$ cat src/rtl/m68k_dma_arbiter_pkg.sv
// Shared types for the 68000 DMA bus arbiter: FSM state encoding and a
// lowest-index-first priority encoder usable by any requester count up to PRIO_MAX_W.
package m68k_dma_arbiter_pkg;

  typedef enum logic [1:0] {
    IDLE = 2'b00,
    REQ  = 2'b01,
    ACK  = 2'b10
  } state_t;

  localparam int PRIO_MAX_W = 32;
  localparam int PRIO_IDX_W = 5;

  typedef struct packed {
    logic                  vld;
    logic [PRIO_IDX_W-1:0] idx;
  } prio_t;

  // Bit 0 has highest priority: scanning downward leaves the lowest set index.
  function automatic prio_t prio_lowest(input logic [PRIO_MAX_W-1:0] vec);
    prio_t r;
    r.vld = |vec;
    r.idx = '0;
    for (int i = PRIO_MAX_W - 1; i >= 0; i--) begin
      if (vec[i]) r.idx = PRIO_IDX_W'(i);
    end
    return r;
  endfunction

endpackage

$ cat src/rtl/m68k_dma_arbiter_if.sv
// Arbiter-side bundle: 68000 BRn/BGn/BGACKn wires plus per-device request/grant.
// master = arbiter view, slave = CPU/device environment view.
interface m68k_dma_arbiter_if #(
  parameter int BW = 1
);
  logic          cpu_BRn;
  logic          cpu_BGACKn;
  logic          cpu_BGn;
  logic [BW-1:0] dev_br;
  logic [BW-1:0] dev_bg;

  modport master (
    output cpu_BRn,
    output cpu_BGACKn,
    output dev_bg,
    input  cpu_BGn,
    input  dev_br
  );

  modport slave (
    input  cpu_BRn,
    input  cpu_BGACKn,
    input  dev_bg,
    output cpu_BGn,
    output dev_br
  );
endinterface

$ cat src/rtl/m68k_dma_arbiter_prio_enc.sv
// Combinational fixed-priority encoder (bit 0 wins); zero latency, no flow control.
// BW is limited to PRIO_MAX_W requesters.
module m68k_prio_enc
  import m68k_dma_arbiter_pkg::*;
#(
  parameter int BW = 1,
  parameter int IW = (BW > 1) ? $clog2(BW) : 1
) (
  input  logic [BW-1:0] i_vec,
  output logic          o_vld,
  output logic [IW-1:0] o_idx
);
  prio_t w_res;

  assign w_res = prio_lowest(PRIO_MAX_W'(i_vec));
  assign o_vld = w_res.vld;
  assign o_idx = IW'(w_res.idx);
endmodule

$ cat src/rtl/m68k_dma_arbiter.sv
// Turns level device requests into the 68000 BRn/BGn/BGACKn handshake and reports the owner.
// Outputs decode registered state only: BRn one edge after request, BGACKn on the BGn-sampling edge.
module m68k_dma_arbiter
  import m68k_dma_arbiter_pkg::*;
#(
  parameter int BW = 1
) (
  input  logic                clk,
  input  logic                rst,
  m68k_dma_arbiter_if.master  bus
);
  localparam int IW = (BW > 1) ? $clog2(BW) : 1;

  state_t        r_state;
  state_t        w_next;
  logic [IW-1:0] r_owner;
  logic          w_req_vld;
  logic [IW-1:0] w_req_idx;
  logic [BW-1:0] w_own_oh;
  logic          w_own_req;
  logic          w_brn;
  logic          w_bgackn;
  logic [BW-1:0] w_bg;

  m68k_prio_enc #(
    .BW (BW),
    .IW (IW)
  ) u_prio_enc (
    .i_vec (bus.dev_br),
    .o_vld (w_req_vld),
    .o_idx (w_req_idx)
  );

  assign w_own_oh  = BW'(1) << r_owner;
  assign w_own_req = |(bus.dev_br & w_own_oh);

  // Owner is latched only when leaving IDLE, so later requests cannot steal the bus.
  always_ff @(posedge clk or posedge rst) begin
    if (rst) begin
      r_state <= IDLE;
      r_owner <= '0;
    end else begin
      r_state <= w_next;
      if (r_state == IDLE && w_req_vld) r_owner <= w_req_idx;
    end
  end

  always_comb begin
    w_next = IDLE;
    case (r_state)
      IDLE:    w_next = w_req_vld ? REQ : IDLE;
      REQ: begin
        if (!w_own_req)        w_next = IDLE;
        else if (!bus.cpu_BGn) w_next = ACK;
        else                   w_next = REQ;
      end
      ACK:     w_next = w_own_req ? ACK : IDLE;
      default: w_next = IDLE;
    endcase
  end

  always_comb begin
    w_brn    = 1'b1;
    w_bgackn = 1'b1;
    w_bg     = '0;
    case (r_state)
      REQ: w_brn = 1'b0;
      ACK: begin
        w_bgackn = 1'b0;
        w_bg     = w_own_oh;
      end
      default: ;
    endcase
  end

  assign bus.cpu_BRn    = w_brn;
  assign bus.cpu_BGACKn = w_bgackn;
  assign bus.dev_bg     = w_bg;
endmodule

$ cat src/flat_wrapper.sv
// flat-port wrapper written by rule: the top's interface ports become plain ports
module m68k_dma_arbiter_flat import m68k_dma_arbiter_pkg::*;
#(
  parameter int BW = 1
)
  (clk, rst, bus_cpu_BRn, bus_cpu_BGACKn, bus_dev_bg, bus_cpu_BGn, bus_dev_br);
  m68k_dma_arbiter_if #(.BW(BW)) bus_i ();
  input  logic clk;
  input  logic rst;
  output wire logic [$bits(bus_i.cpu_BRn)-1:0] bus_cpu_BRn;
  output wire logic [$bits(bus_i.cpu_BGACKn)-1:0] bus_cpu_BGACKn;
  output wire logic [$bits(bus_i.dev_bg)-1:0] bus_dev_bg;
  input wire logic [$bits(bus_i.cpu_BGn)-1:0] bus_cpu_BGn;
  input wire logic [$bits(bus_i.dev_br)-1:0] bus_dev_br;
  assign bus_cpu_BRn = bus_i.cpu_BRn;
  assign bus_cpu_BGACKn = bus_i.cpu_BGACKn;
  assign bus_dev_bg = bus_i.dev_bg;
  assign bus_i.cpu_BGn = bus_cpu_BGn;
  assign bus_i.dev_br = bus_dev_br;
  m68k_dma_arbiter #(.BW(BW)) u_core (.clk(clk), .rst(rst), .bus(bus_i));
endmodule
$ cat config.mk
export PLATFORM = ihp-sg13g2
export DESIGN_NAME = m68k_dma_arbiter_flat
export DESIGN_NICKNAME = d
export VERILOG_FILES = /design/src/rtl/m68k_dma_arbiter_pkg.sv /design/src/rtl/m68k_dma_arbiter_if.sv /design/src/rtl/m68k_dma_arbiter_prio_enc.sv /design/src/rtl/m68k_dma_arbiter.sv /design/src/flat_wrapper.sv
export SDC_FILE = /design/constraint.sdc
export NUM_CORES = 1
export LEC_CHECK = 0
export CORE_AREA = 35 35 98 101
export CTS_CLUSTER_DIAMETER = 150
export CTS_CLUSTER_SIZE = 5
export DETAILED_ROUTE_END_ITERATION = 10
export DIE_AREA = 0 0 133 136
export DONT_BUFFER_PORTS = 1
export PLACE_DENSITY = 0.3
export SLEW_MARGIN = 5
export SYNTH_ARGS = -nofsm -noshare
export SYNTH_HDL_FRONTEND = slang
export SYNTH_HIERARCHICAL = 1
export SYNTH_SLANG_ARGS = --single-unit
$ cat constraint.sdc
create_clock -name clk -period 0.8 [get_ports clk]
set_input_delay 0.12 -clock clk [delete_from_list [all_inputs] [get_ports clk]]
set_output_delay 0.12 -clock clk [all_outputs]
set_load 0.05 [all_outputs]
; After elaboration in Yosys (flattened, before gate mapping)
; Index checks and enable logic that the tools add are counted.
[word_totals]
regBits = 2
out_inout_bits = 3
[op_classes]
n_eq_ne = 2
n_mux = 8
reduce_logical = 1
[ops]
columns = operator, count
row1 = 2-to-1 mux 2 bit, 3
row2 = case mux 2 bit (3 select lines), 1
row3 = 2-to-1 mux 1 bit, 4
row4 = "equality test 2 x 1 -> 1 bit, second input constant", 1
row5 = "equality test 2 bit, second input constant", 1
row6 = logical NOT 2 bit, 1

; Depth between registers and ports, before layout
; Gate-level depths: netlist of the first run.
[depth]
word_depth = 3
depth_mapped = 4

; Modules after synthesis
; Netlist of the first run, hierarchy kept.
[modules_own_cells]
columns = mod, instances, cells_each, area_per_inst_um2, seq_area_each_um2
row1 = m68k_dma_arbiter, 1, 16, 270.3, 147.0
row2 = m68k_prio_enc, 1, 3, 21.8, 0.0

; Worst setup path after synthesis of the first run
; Ideal clock, no wire load.
[synth_timing]
path_type = reg-to-output
start = reg u_core.r_state[0]
end = out bus_dev_bg
t_arrival_ns = 0.948
setup_slack_ns = -0.268
path_stages_with_launch = 3
n_path_buf = 0
path_cell_list = dfrbpq_1 > nand2b_1 > nor2_1
[synth_between]
elab_chain_len = 2
[synth_lines]
columns = item, line
row1 = from (decl), m68k_dma_arbiter.sv:14  ; state_t r_state;
row2 = from (signal assigned), m68k_dma_arbiter.sv:43  ; r_state <= w_next;
row3 = equality test 2 bit, m68k_dma_arbiter.sv:66  ; case (r_state)
row4 = 2-to-1 mux 1 bit, m68k_dma_arbiter.sv:66
row5 = to (decl), flat_wrapper.sv:12  ; output wire logic [$bits(bus_i.dev_bg)-1:0] bus_dev_bg;
; Every way passes these cells.

; Worst setup path after layout of the first run
; Ends and elaborated chain as after synthesis.

==> results of run 1 <==
==> cell families after synthesis <==
family	share of synthesized area
AND/OR/NAND/NOR	0.261
multiplexers	0.0621
AO/OA/AOI/OAI	0.0621
buffers and inverters	0.0870
flip-flops	0.503
other	0.0248
==> worst min-delay path by stage <==
stage / cells after the start / startpoint / end
3_5_place_dp: 2 / bus_dev_br / u_core/r_state[0]
6_report: 2 / bus_cpu_BGn / u_core/r_state[0]
5_1_grt: 2 / bus_dev_br / u_core/r_state[0]
4_1_cts: 2 / bus_dev_br / u_core/r_state[0]
2_1_floorplan: 2 / bus_cpu_BGn / u_core/r_state[0]
3_3_place_gp: 2 / bus_dev_br / u_core/r_state[0]
==> stage by stage <==
step	util	setup slack [ns]	area, µm²	setup TNS (ns)
2_1_floorplan	-	-0.103	298	-0.103
3_3_place_gp	0.0844	0.132	321	0
3_5_place_dp	0.0844	0.139	321	0
4_1_cts	0.0940	0.0167	357	0
5_1_grt	0.0954	-0.00236	363	-0.00236
6_report	0.0954	0.0485	363	0
==> power breakdown <==
group,total (µW),internal [µW],switching [µW]
combinational,69.0,32.8,36.2
clock,127,76.8,49.8
sequential,247,232,15.0
total,443,342,101
==> layer usage <==
layer,part of all wire,track usage,up-vias
Metal5,0,0,-
Metal4,0,0,0
Metal3,0.30,0.00567,0
Metal2,0.70,0.0226,44
Metal1,-,-,68
==> timing repair <==
action,in CTS,in global routing
hold buffers,0,0
setup endpoints to repair,2,1
cloned,0,0
pin swaps,0,1
gates resized for setup,2,1
==> cells in the mapped netlist <==
master    number
and2_1         1
buf_1          2
dfrbpq_1       3
o21ai_1        1
a21oi_1        1
nor2_1         1
nand2b_2       1
nor3_1         1
mux2_1         1
nand2b_1       2
inv_1          2
nor2b_1        1
tielo          1
nand3_1        1
==> flip-flops by register name (all words and copies together), names as in the netlist <==
| signal | cells |
|---|---|
| u_core/r_state | 2 |
| u_core/r_owner | 1 |
==> final cells by class <==
cell class	instances	area [µm²]	share of cell area
clock buffers	3	27.2	0.0750
clock inverters	1	5.44	0.0150
inverters	2	10.9	0.0300
multi-input cells	11	122	0.335
flip-flops and latches	3	149	0.410
tie cells	1	7.26	0.0200
repair buffers	3	41.7	0.115
==> run summary, run 1 <==
Status = finished clean
Flops & latches, synth = 3
# placed instances = 20
Mean Syn Cell Area = 15.4 µm²
Worst path cell trace = nand2b_2, nor2_2, buf_8
Num rows = 16
Post-synth cell types = 14
Required @ worst endpoint = 0.68 ns
Metal3 WL = 212 µm
Detailed placement HPWL = 599 µm
Nets = 29
F_max = 1330 MHz
Antenna violations before repair = 0
Setup crit start = u_core/r_state[0]
Area delta synth->final = 24.2%
Share of the yosys chip area belonging to registers = 0.503
Count of final setup violators = 0
GRT Total Usage = 0.00653
Clock transition at path regs = 0.03 ns
Mapped Area = 292 µm²
HP Class = input port to register
CP max-delay cell = dfrbpq_2
Vias in the first global route = 113
Register-to-register setup slack = 0.17 ns
Routed length on Metal2 = 500 µm
Final Power = 443 µW
DRT antenna net count = 0
Power Density = 1220 mW/mm²
Starting Density = 0.0768
Share of layout cells above drive strength 1 = 0.417
Share of the synthesized area in the top cell type = 0.503
Clk_skew = 0.000273 ns
CTS max path bufs = 2
Commonest non-fill, non-tap cells in the layout = 5 x buf_2, 3 x inv_1, 2 x nand2b_2, 2 x dfrbpq_1
Die area = 0.0181 mm²
FF-to-FF path depth = 3
WS Path Type = register to output port
Post-CTS Setup Inserts = 0
CP peak stage delay = 0.20 ns
CTS Root Cell = buf_2
Min Tclk post-route = 0.751 ns
CTS Buf Count = 3
Area leader, netlist = dfrbpq_1
Clock latency on the worst-skew pair = 0.14 ns
DRT Pass-1 Iters = 1
Post-route clock period utilization = 0.939
Main area contributors after synthesis = dfrbpq_1 50%, mux2_1 6.2%, nand2b_1 6.2%, buf_1 5.0%, nand2b_2 5.0%
CTS H-tree lvls = 1
Routed Metal4 length = 0 µm
Cell Count, Final, Fillers Out = 24
Peak VDD IR = 1190 µV
Post-synthesis instance total = 19
# Taps = 0
Most common cell after layout, fill and taps aside = buf_2
Worst Setup EP = bus_dev_bg
Net Count, Synth = 23
Warnings from Yosys = 5
Filler cell count = 306
Vias per cell = 4.67
Worst hold slack = 0.0977 ns
Core Box Area = 0.00380 mm²
CP Capture Type = output port
CTS tree = built
Endpoints failing hold = 0
Startpoint types = register
Congestion Overflow GR = 0
Die width = 133 µm
Worst path bufs/invs = 1
Avg WL per Cell = 29.7 µm
Critical path's top delay family = flip-flops
First-pass GRT wire length = 957 µm
Critical Path AT = 0.63 ns
IO buf count = 0
Aggregate routed wire length = 712 µm
Lkg Pwr = 0.213 µW
Crit path depth = 3
Final Max Tran Viols = 0
Reg2Reg Capture Point = u_core/r_state[1]
Final Wtd Congestion = 0.457
Inserted Diodes = 0
Max-fanout violation count = 0
Drc violations = 0
Vias = 112
Largest net degree at the start of global routing = 6
Number of max-cap violations = 0
# IOs = 7
DIE HEIGHT = 136 µm
Rel. slew slack = 0.952
Starting DRT DRC Count = 0
Crit path max fanout = 5
RR Startpoint = u_core/r_state[1]
Clk sinks = 3
Slew @ Worst Pin = 0.120 ns
Note: power is estimated with default switching activity, not from simulation.
==> inputs of run 2 (changes only) <==
--- a/config.mk
+++ b/config.mk
@@ -11,7 +11,10 @@
 export DETAILED_ROUTE_END_ITERATION = 10
 export DIE_AREA = 0 0 133 136
 export DONT_BUFFER_PORTS = 1
+export GPL_ROUTABILITY_DRIVEN = 0
+export HOLD_SLACK_MARGIN = 0.03
 export PLACE_DENSITY = 0.3
+export REMOVE_ABC_BUFFERS = 1
 export SLEW_MARGIN = 5
 export SYNTH_ARGS = -nofsm -noshare
 export SYNTH_HDL_FRONTEND = slang
==> run 2 against run 1 <==
Power shrank 1.1%. Sequential share of layout area is the same. Die area is the same. Critical path type unchanged. Final area unchanged. Maximum frequency about the same. Clock skew up 0.00071 ns. Via count increased by 14%.
==> run summary, run 2 (same netlist as run 1, synthesis figures left out) <==
# IOs = 7
Cell Count, Final, Fillers Out = 24
Core Box Area = 0.00380 mm²
Nets = 29
CP peak stage delay = 0.20 ns
Peak VDD IR = 3520 µV
Critical Path AT = 0.63 ns
Crit path max fanout = 5
Unrepaired setup endpoints after global routing = yes
Metal3 WL = 273 µm
IO buf count = 0
Worst hold slack = 0.107 ns
Starting Density = 0.0768
Critical path's top delay family = flip-flops
CTS H-tree lvls = 1
Startpoint types = register
Share of layout cells above drive strength 1 = 0.417
Most common cell after layout, fill and taps aside = buf_2
F_max = 1330 MHz
Max-fanout violation count = 0
Starting DRT DRC Count = 15
Required @ worst endpoint = 0.68 ns
CTS Root Cell = buf_2
Aggregate routed wire length = 687 µm
Drc violations = 0
Biggest regs = u_core/r_state (2), u_core/r_owner (1)
GRT Total Usage = 0.00664
Status = finished clean
First-pass GRT wire length = 1.00 mm
Count of final setup violators = 0
Biggest register = u_core/r_state
Routed Metal4 length = 0 µm
Slew @ Worst Pin = 0.118 ns
Final Max Tran Viols = 0
Die width = 133 µm
Rel. slew slack = 0.953
Worst path cell trace = nand2b_2, nor2_2, buf_8
Worst path bufs/invs = 1
CP Capture Type = output port
Number of max-cap violations = 0
DRT Pass-1 Iters = 2
WS Path Type = register to output port
Inserted Diodes = 0
Clock transition at path regs = 0.03 ns
Vias = 128
Lkg Pwr = 0.214 µW
CTS Buf Count = 3
Avg WL per Cell = 28.6 µm
Area delta synth->final = 24.2%
Endpoints failing hold = 0
Min Tclk post-route = 0.752 ns
CTS max path bufs = 2
Vias in the first global route = 147
Vias per cell = 5.33
Post-route clock period utilization = 0.940
# placed instances = 20
Detailed placement HPWL = 613 µm
# Taps = 0
Post-CTS Setup Inserts = 0
Clk_skew = 0.000981 ns
CTS tree = built
Power Density = 1210 mW/mm²
DIE HEIGHT = 136 µm
CP max-delay cell = dfrbpq_2
HP Class = input port to register
Filler cell count = 300
Congestion Overflow GR = 0
Clk sinks = 3
Commonest non-fill, non-tap cells in the layout = 5 x buf_2, 3 x inv_1, 2 x nand2b_2, 2 x dfrbpq_1
Antenna violations before repair = 0
Post-CTS Hold Buffers = 0
DRT antenna net count = 0
Die area = 0.0181 mm²
Largest net degree at the start of global routing = 6
Num rows = 16
Routed length on Metal2 = 413 µm
Clock latency on the worst-skew pair = 0.13 ns
Max reg flops = 2
-- run 2: area by class of cell --
| cell class | instances | area, µm² | share of cell area |
|---|---|---|---|
| Clock buffer | 3 | 27.2 | 0.0750 |
| Clock inverter | 1 | 5.44 | 0.0150 |
| Inverter | 2 | 10.9 | 0.0300 |
| Multi-Input combinational cell | 11 | 122 | 0.335 |
| Sequential cell | 3 | 149 | 0.410 |
| Tie cell | 1 | 7.26 | 0.0200 |
| Timing Repair Buffer | 3 | 41.7 | 0.115 |
-- run 2: repair_timing --
item	4_1_cts	5_1_grt
pin swaps	0	0
resized for setup	3	3
endpoints found under the setup margin	2	3
-- run 2: power by group --
| group | switching (µW) | internal [µW] |
|---|---|---|
| Clock | 45.6 | 76.7 |
| Combinational | 37.0 | 32.9 |
| Sequential | 13.6 | 232 |
-- run 2: layer usage --
metal | global-route usage | share of wire | up-vias
Metal4 | 0 | 0 | 0
Metal5 | 0 | 0 | -
Metal1 | - | - | 68
Metal2 | 0.0175 | 0.60 | 60
Metal3 | 0.00997 | 0.40 | 0
-- run 2: path summary, 6_finish.rpt --
kind / depth (start not counted) / startpoint / end / slack, ns
worst max register to register: 2 / u_core/r_state[1] / u_core/r_owner / 0.17
worst min register to register: 1 / u_core/r_state[1] / u_core/r_state[0] / 0.29
worst min-delay path: 2 / bus_cpu_BGn / u_core/r_state[0] / 0.11
min in group asynchronous: 1 / rst / u_core/r_state[0] / 0.17
max in group asynchronous: 1 / rst / u_core/r_owner / 0.61
worst max-delay path: 3 / u_core/r_state[0] / bus_dev_bg / 0.05
-- run 2: worst register-to-register path, delay by kind of cell, from the launching register on --
family	cells	stage delay (ns)
flops	1	0.20
mux	1	0.18
simple gates	1	0.13
-- run 2: stage by stage --
| step | instance area (µm²) | worst slack (ns) | utilization | total power (µW) | TNS (ns) |
|---|---|---|---|---|---|
| 6_report | 363 | 0.0478 | 0.0954 | 438 | 0 |
| 3_5_place_dp | 307 | 0.116 | 0.0806 | 309 | 0 |
| 4_1_cts | 354 | -0.0101 | 0.0930 | 438 | -0.0101 |
| 2_1_floorplan | 278 | -0.268 | - | 293 | -0.268 |
| 5_1_grt | 363 | -0.00900 | 0.0954 | 462 | -0.00900 |
| 3_3_place_gp | 307 | 0.104 | 0.0806 | 311 | 0 |
==> inputs of run 3 (changes only) <==
--- a/config.mk
+++ b/config.mk
@@ -5,6 +5,7 @@
 export SDC_FILE = /design/constraint.sdc
 export NUM_CORES = 1
 export LEC_CHECK = 0
+export ABC_AREA = 1
 export CORE_AREA = 35 35 98 101
 export CTS_CLUSTER_DIAMETER = 150
 export CTS_CLUSTER_SIZE = 5
==> constraint.sdc (replaced) <==
create_clock -name clk -period 0.9 [get_ports clk]
set_input_delay 0.135 -clock clk [delete_from_list [all_inputs] [get_ports clk]]
set_output_delay 0.135 -clock clk [all_outputs]
set_load 0.05 [all_outputs]
==> run 3 against run 2 <==
Clock-buffer cell count unchanged. Combinational power up 9.3%. Synthesized cell count is 32% higher. Largest cell class unchanged. Clock skew is 0.0030 ns higher.
==> run summary, run 3 <==
Status = finished clean
Lkg Pwr = 0.213 µW
Unrepaired setup endpoints after global routing = no
Clock transition at path regs = 0.03 ns
Warnings from Yosys = 5
Placed cell area = 347 µm²
# Taps = 0
Crit path max fanout = 3
Critical Path AT = 0.64 ns
Slew @ Worst Pin = 0.228 ns
Flops & latches, synth = 3
Final Max Tran Viols = 0
Num rows = 16
Post-synth cell types = 12
Min Tclk post-route = 0.773 ns
Core Box Area = 0.00380 mm²
CTS H-tree lvls = 1
Mean Syn Cell Area = 13.2 µm²
Setup WS post-layout = 0.127 ns
Share of the synthesized area in the top cell type = 0.445
Clock latency on the worst-skew pair = 0.13 ns
Worst path bufs/invs = 2
Hold Path Depth = 2
Vias = 131
Peak VDD IR = 1630 µV
# IOs = 7
Antenna violations before repair = 0
Reg2Reg Capture Point = u_core/r_state[1]
DIE HEIGHT = 136 µm
Area delta synth->final = 14.8%
Drc violations = 0
Quantity of gates resized following cts = 0
Post-synthesis instance total = 25
Biggest regs = u_core/r_state (2), u_core/r_owner (1)
Vias in the first global route = 143
Largest net degree at the start of global routing = 4
Nets = 34
Number of max-cap violations = 0
Clk_skew = 0.00396 ns
Commonest non-fill, non-tap cells in the layout = 4 x inv_1, 4 x nand2_1
Avg WL per Cell = 24.3 µm
Starting DRT DRC Count = 2
F_max = 1290 MHz
CTS Root Cell = buf_2
DRT Pass-1 Iters = 2
GRT Total Usage = 0.00636
Filler cell count = 301
Final instance area = 379 µm²
Starting Density = 0.0868
Register-to-register setup slack = 0.35 ns
Clk sinks = 3
Critical path's top delay family = buffers and inverters
Pre-CTS WS = 0.258 ns
Biggest register = u_core/r_state
Count of final setup violators = 0
Die area = 0.0181 mm²
Post-route clock period utilization = 0.859
Ys flop type = dfrbpq_1
HP Class = input port to register
Post-CTS Setup Inserts = 0
DRT antenna net count = 0
CTS tree = built
WHS Endpoint = u_core/r_state[0]
Power Density = 1080 mW/mm²
Congestion Overflow GR = 0
Max reg flops = 2
Inserted Diodes = 0
Post-synth top cells = 4 x nand2_1, 3 x dfrbpq_1, 3 x inv_1, 3 x nand3_1, 3 x nor2_2
# placed instances = 25
First-pass GRT wire length = 979 µm
Startpoint types = register
Aggregate routed wire length = 704 µm
RR Startpoint = u_core/r_state[0]
CP max-delay cell = dfrbpq_1
Area leader, netlist = dfrbpq_1
Vias per cell = 4.52
Mapped Area = 330 µm²
CP peak stage delay = 0.21 ns
CTS max path bufs = 2
CP Capture Type = output port
Rel. slew slack = 0.909
Share of the yosys chip area belonging to registers = 0.445
Worst path cell trace = inv_4, nand2_2, buf_1
Max-fanout violation count = 0
Detailed placement HPWL = 632 µm
Min-Delay Startpoint = bus_cpu_BGn
Main area contributors after synthesis = dfrbpq_1 45%, nor2_2 9.9%, nand2_1 8.8%, nand3_1 8.2%, nand2_2 6.6%
Cell Count, Final, Fillers Out = 29
Post-CTS Hold Buffers = 0
Endpoints failing hold = 0
FF-to-FF path depth = 4
IO buf count = 0
Most frequent cell after synthesis = nand2_1
Die width = 133 µm
WS Path Type = register to output port
Required @ worst endpoint = 0.76 ns
Share of layout cells above drive strength 1 = 0.379
CTS Buf Count = 3
-- run 3: logic make-up after synthesis --
family / count (synthesis) / share of synthesized area
buffers and inverters: 7 / 0.148
DFF: 3 / 0.445
other: 1 / 0.0220
and+or+nand+nor: 14 / 0.385
-- run 3: area by class of cell --
class / instances / area [µm²] / share of cell area
tie cells: 1 / 7.26 / 0.0191
repair buffers: 2 / 30.8 / 0.0813
inverters: 5 / 34.5 / 0.0909
clock inverters: 1 / 5.44 / 0.0144
flip-flops and latches: 3 / 147 / 0.388
clock buffers: 3 / 27.2 / 0.0718
multi-input cells: 14 / 127 / 0.335
-- run 3: worst max-delay path by stage --
stage,start,endpoint,slack [ns],cells past startpoint
3_3_place_gp,u_core/r_state[0],bus_cpu_BGACKn,0.26,3
4_1_cts,u_core/r_state[0],bus_cpu_BGACKn,0.10,3
6_report,u_core/r_state[0],bus_cpu_BGACKn,0.13,3
3_5_place_dp,u_core/r_state[1],bus_dev_bg,0.26,3
5_1_grt,u_core/r_state[1],bus_dev_bg,0.07,3
2_1_floorplan,u_core/r_state[1],bus_dev_bg,-0.0006,2
-- run 3: per-layer routing --
| layer | track usage | routed length [µm] | up-vias |
|---|---|---|---|
| Metal5 | 0 | 0 | - |
| Metal2 | 0.0160 | 379 | 52 |
| Metal3 | 0.0102 | 325 | 0 |
| Metal4 | 0 | 0 | 0 |
| Metal1 | - | - | 79 |
-- run 3: worst register-to-register path, delay by kind of cell, from the launching register on --
kind,cells,stage delay [ns]
and+or+nand+nor,3,0.18
DFF,1,0.21
buffers and inverters,1,0.04
-- run 3: power by group --
part	switching, µW	total, µW	internal (µW)
Sequential	14.0	224	210
Clock	42.1	111	68.2
Combinational	52.2	76.3	24.1
Total	108	411	302
-- run 3: stage by stage --
step           hold WS [ns]    util  setup TNS (ns)  power (µW)
2_1_floorplan         0.237       -       -0.000583         286
3_3_place_gp          0.252  0.0911               0         307
3_5_place_dp          0.250  0.0911               0         305
4_1_cts               0.102  0.0997               0         419
5_1_grt              0.0989  0.0997               0         434
6_report              0.102  0.0997               0         411
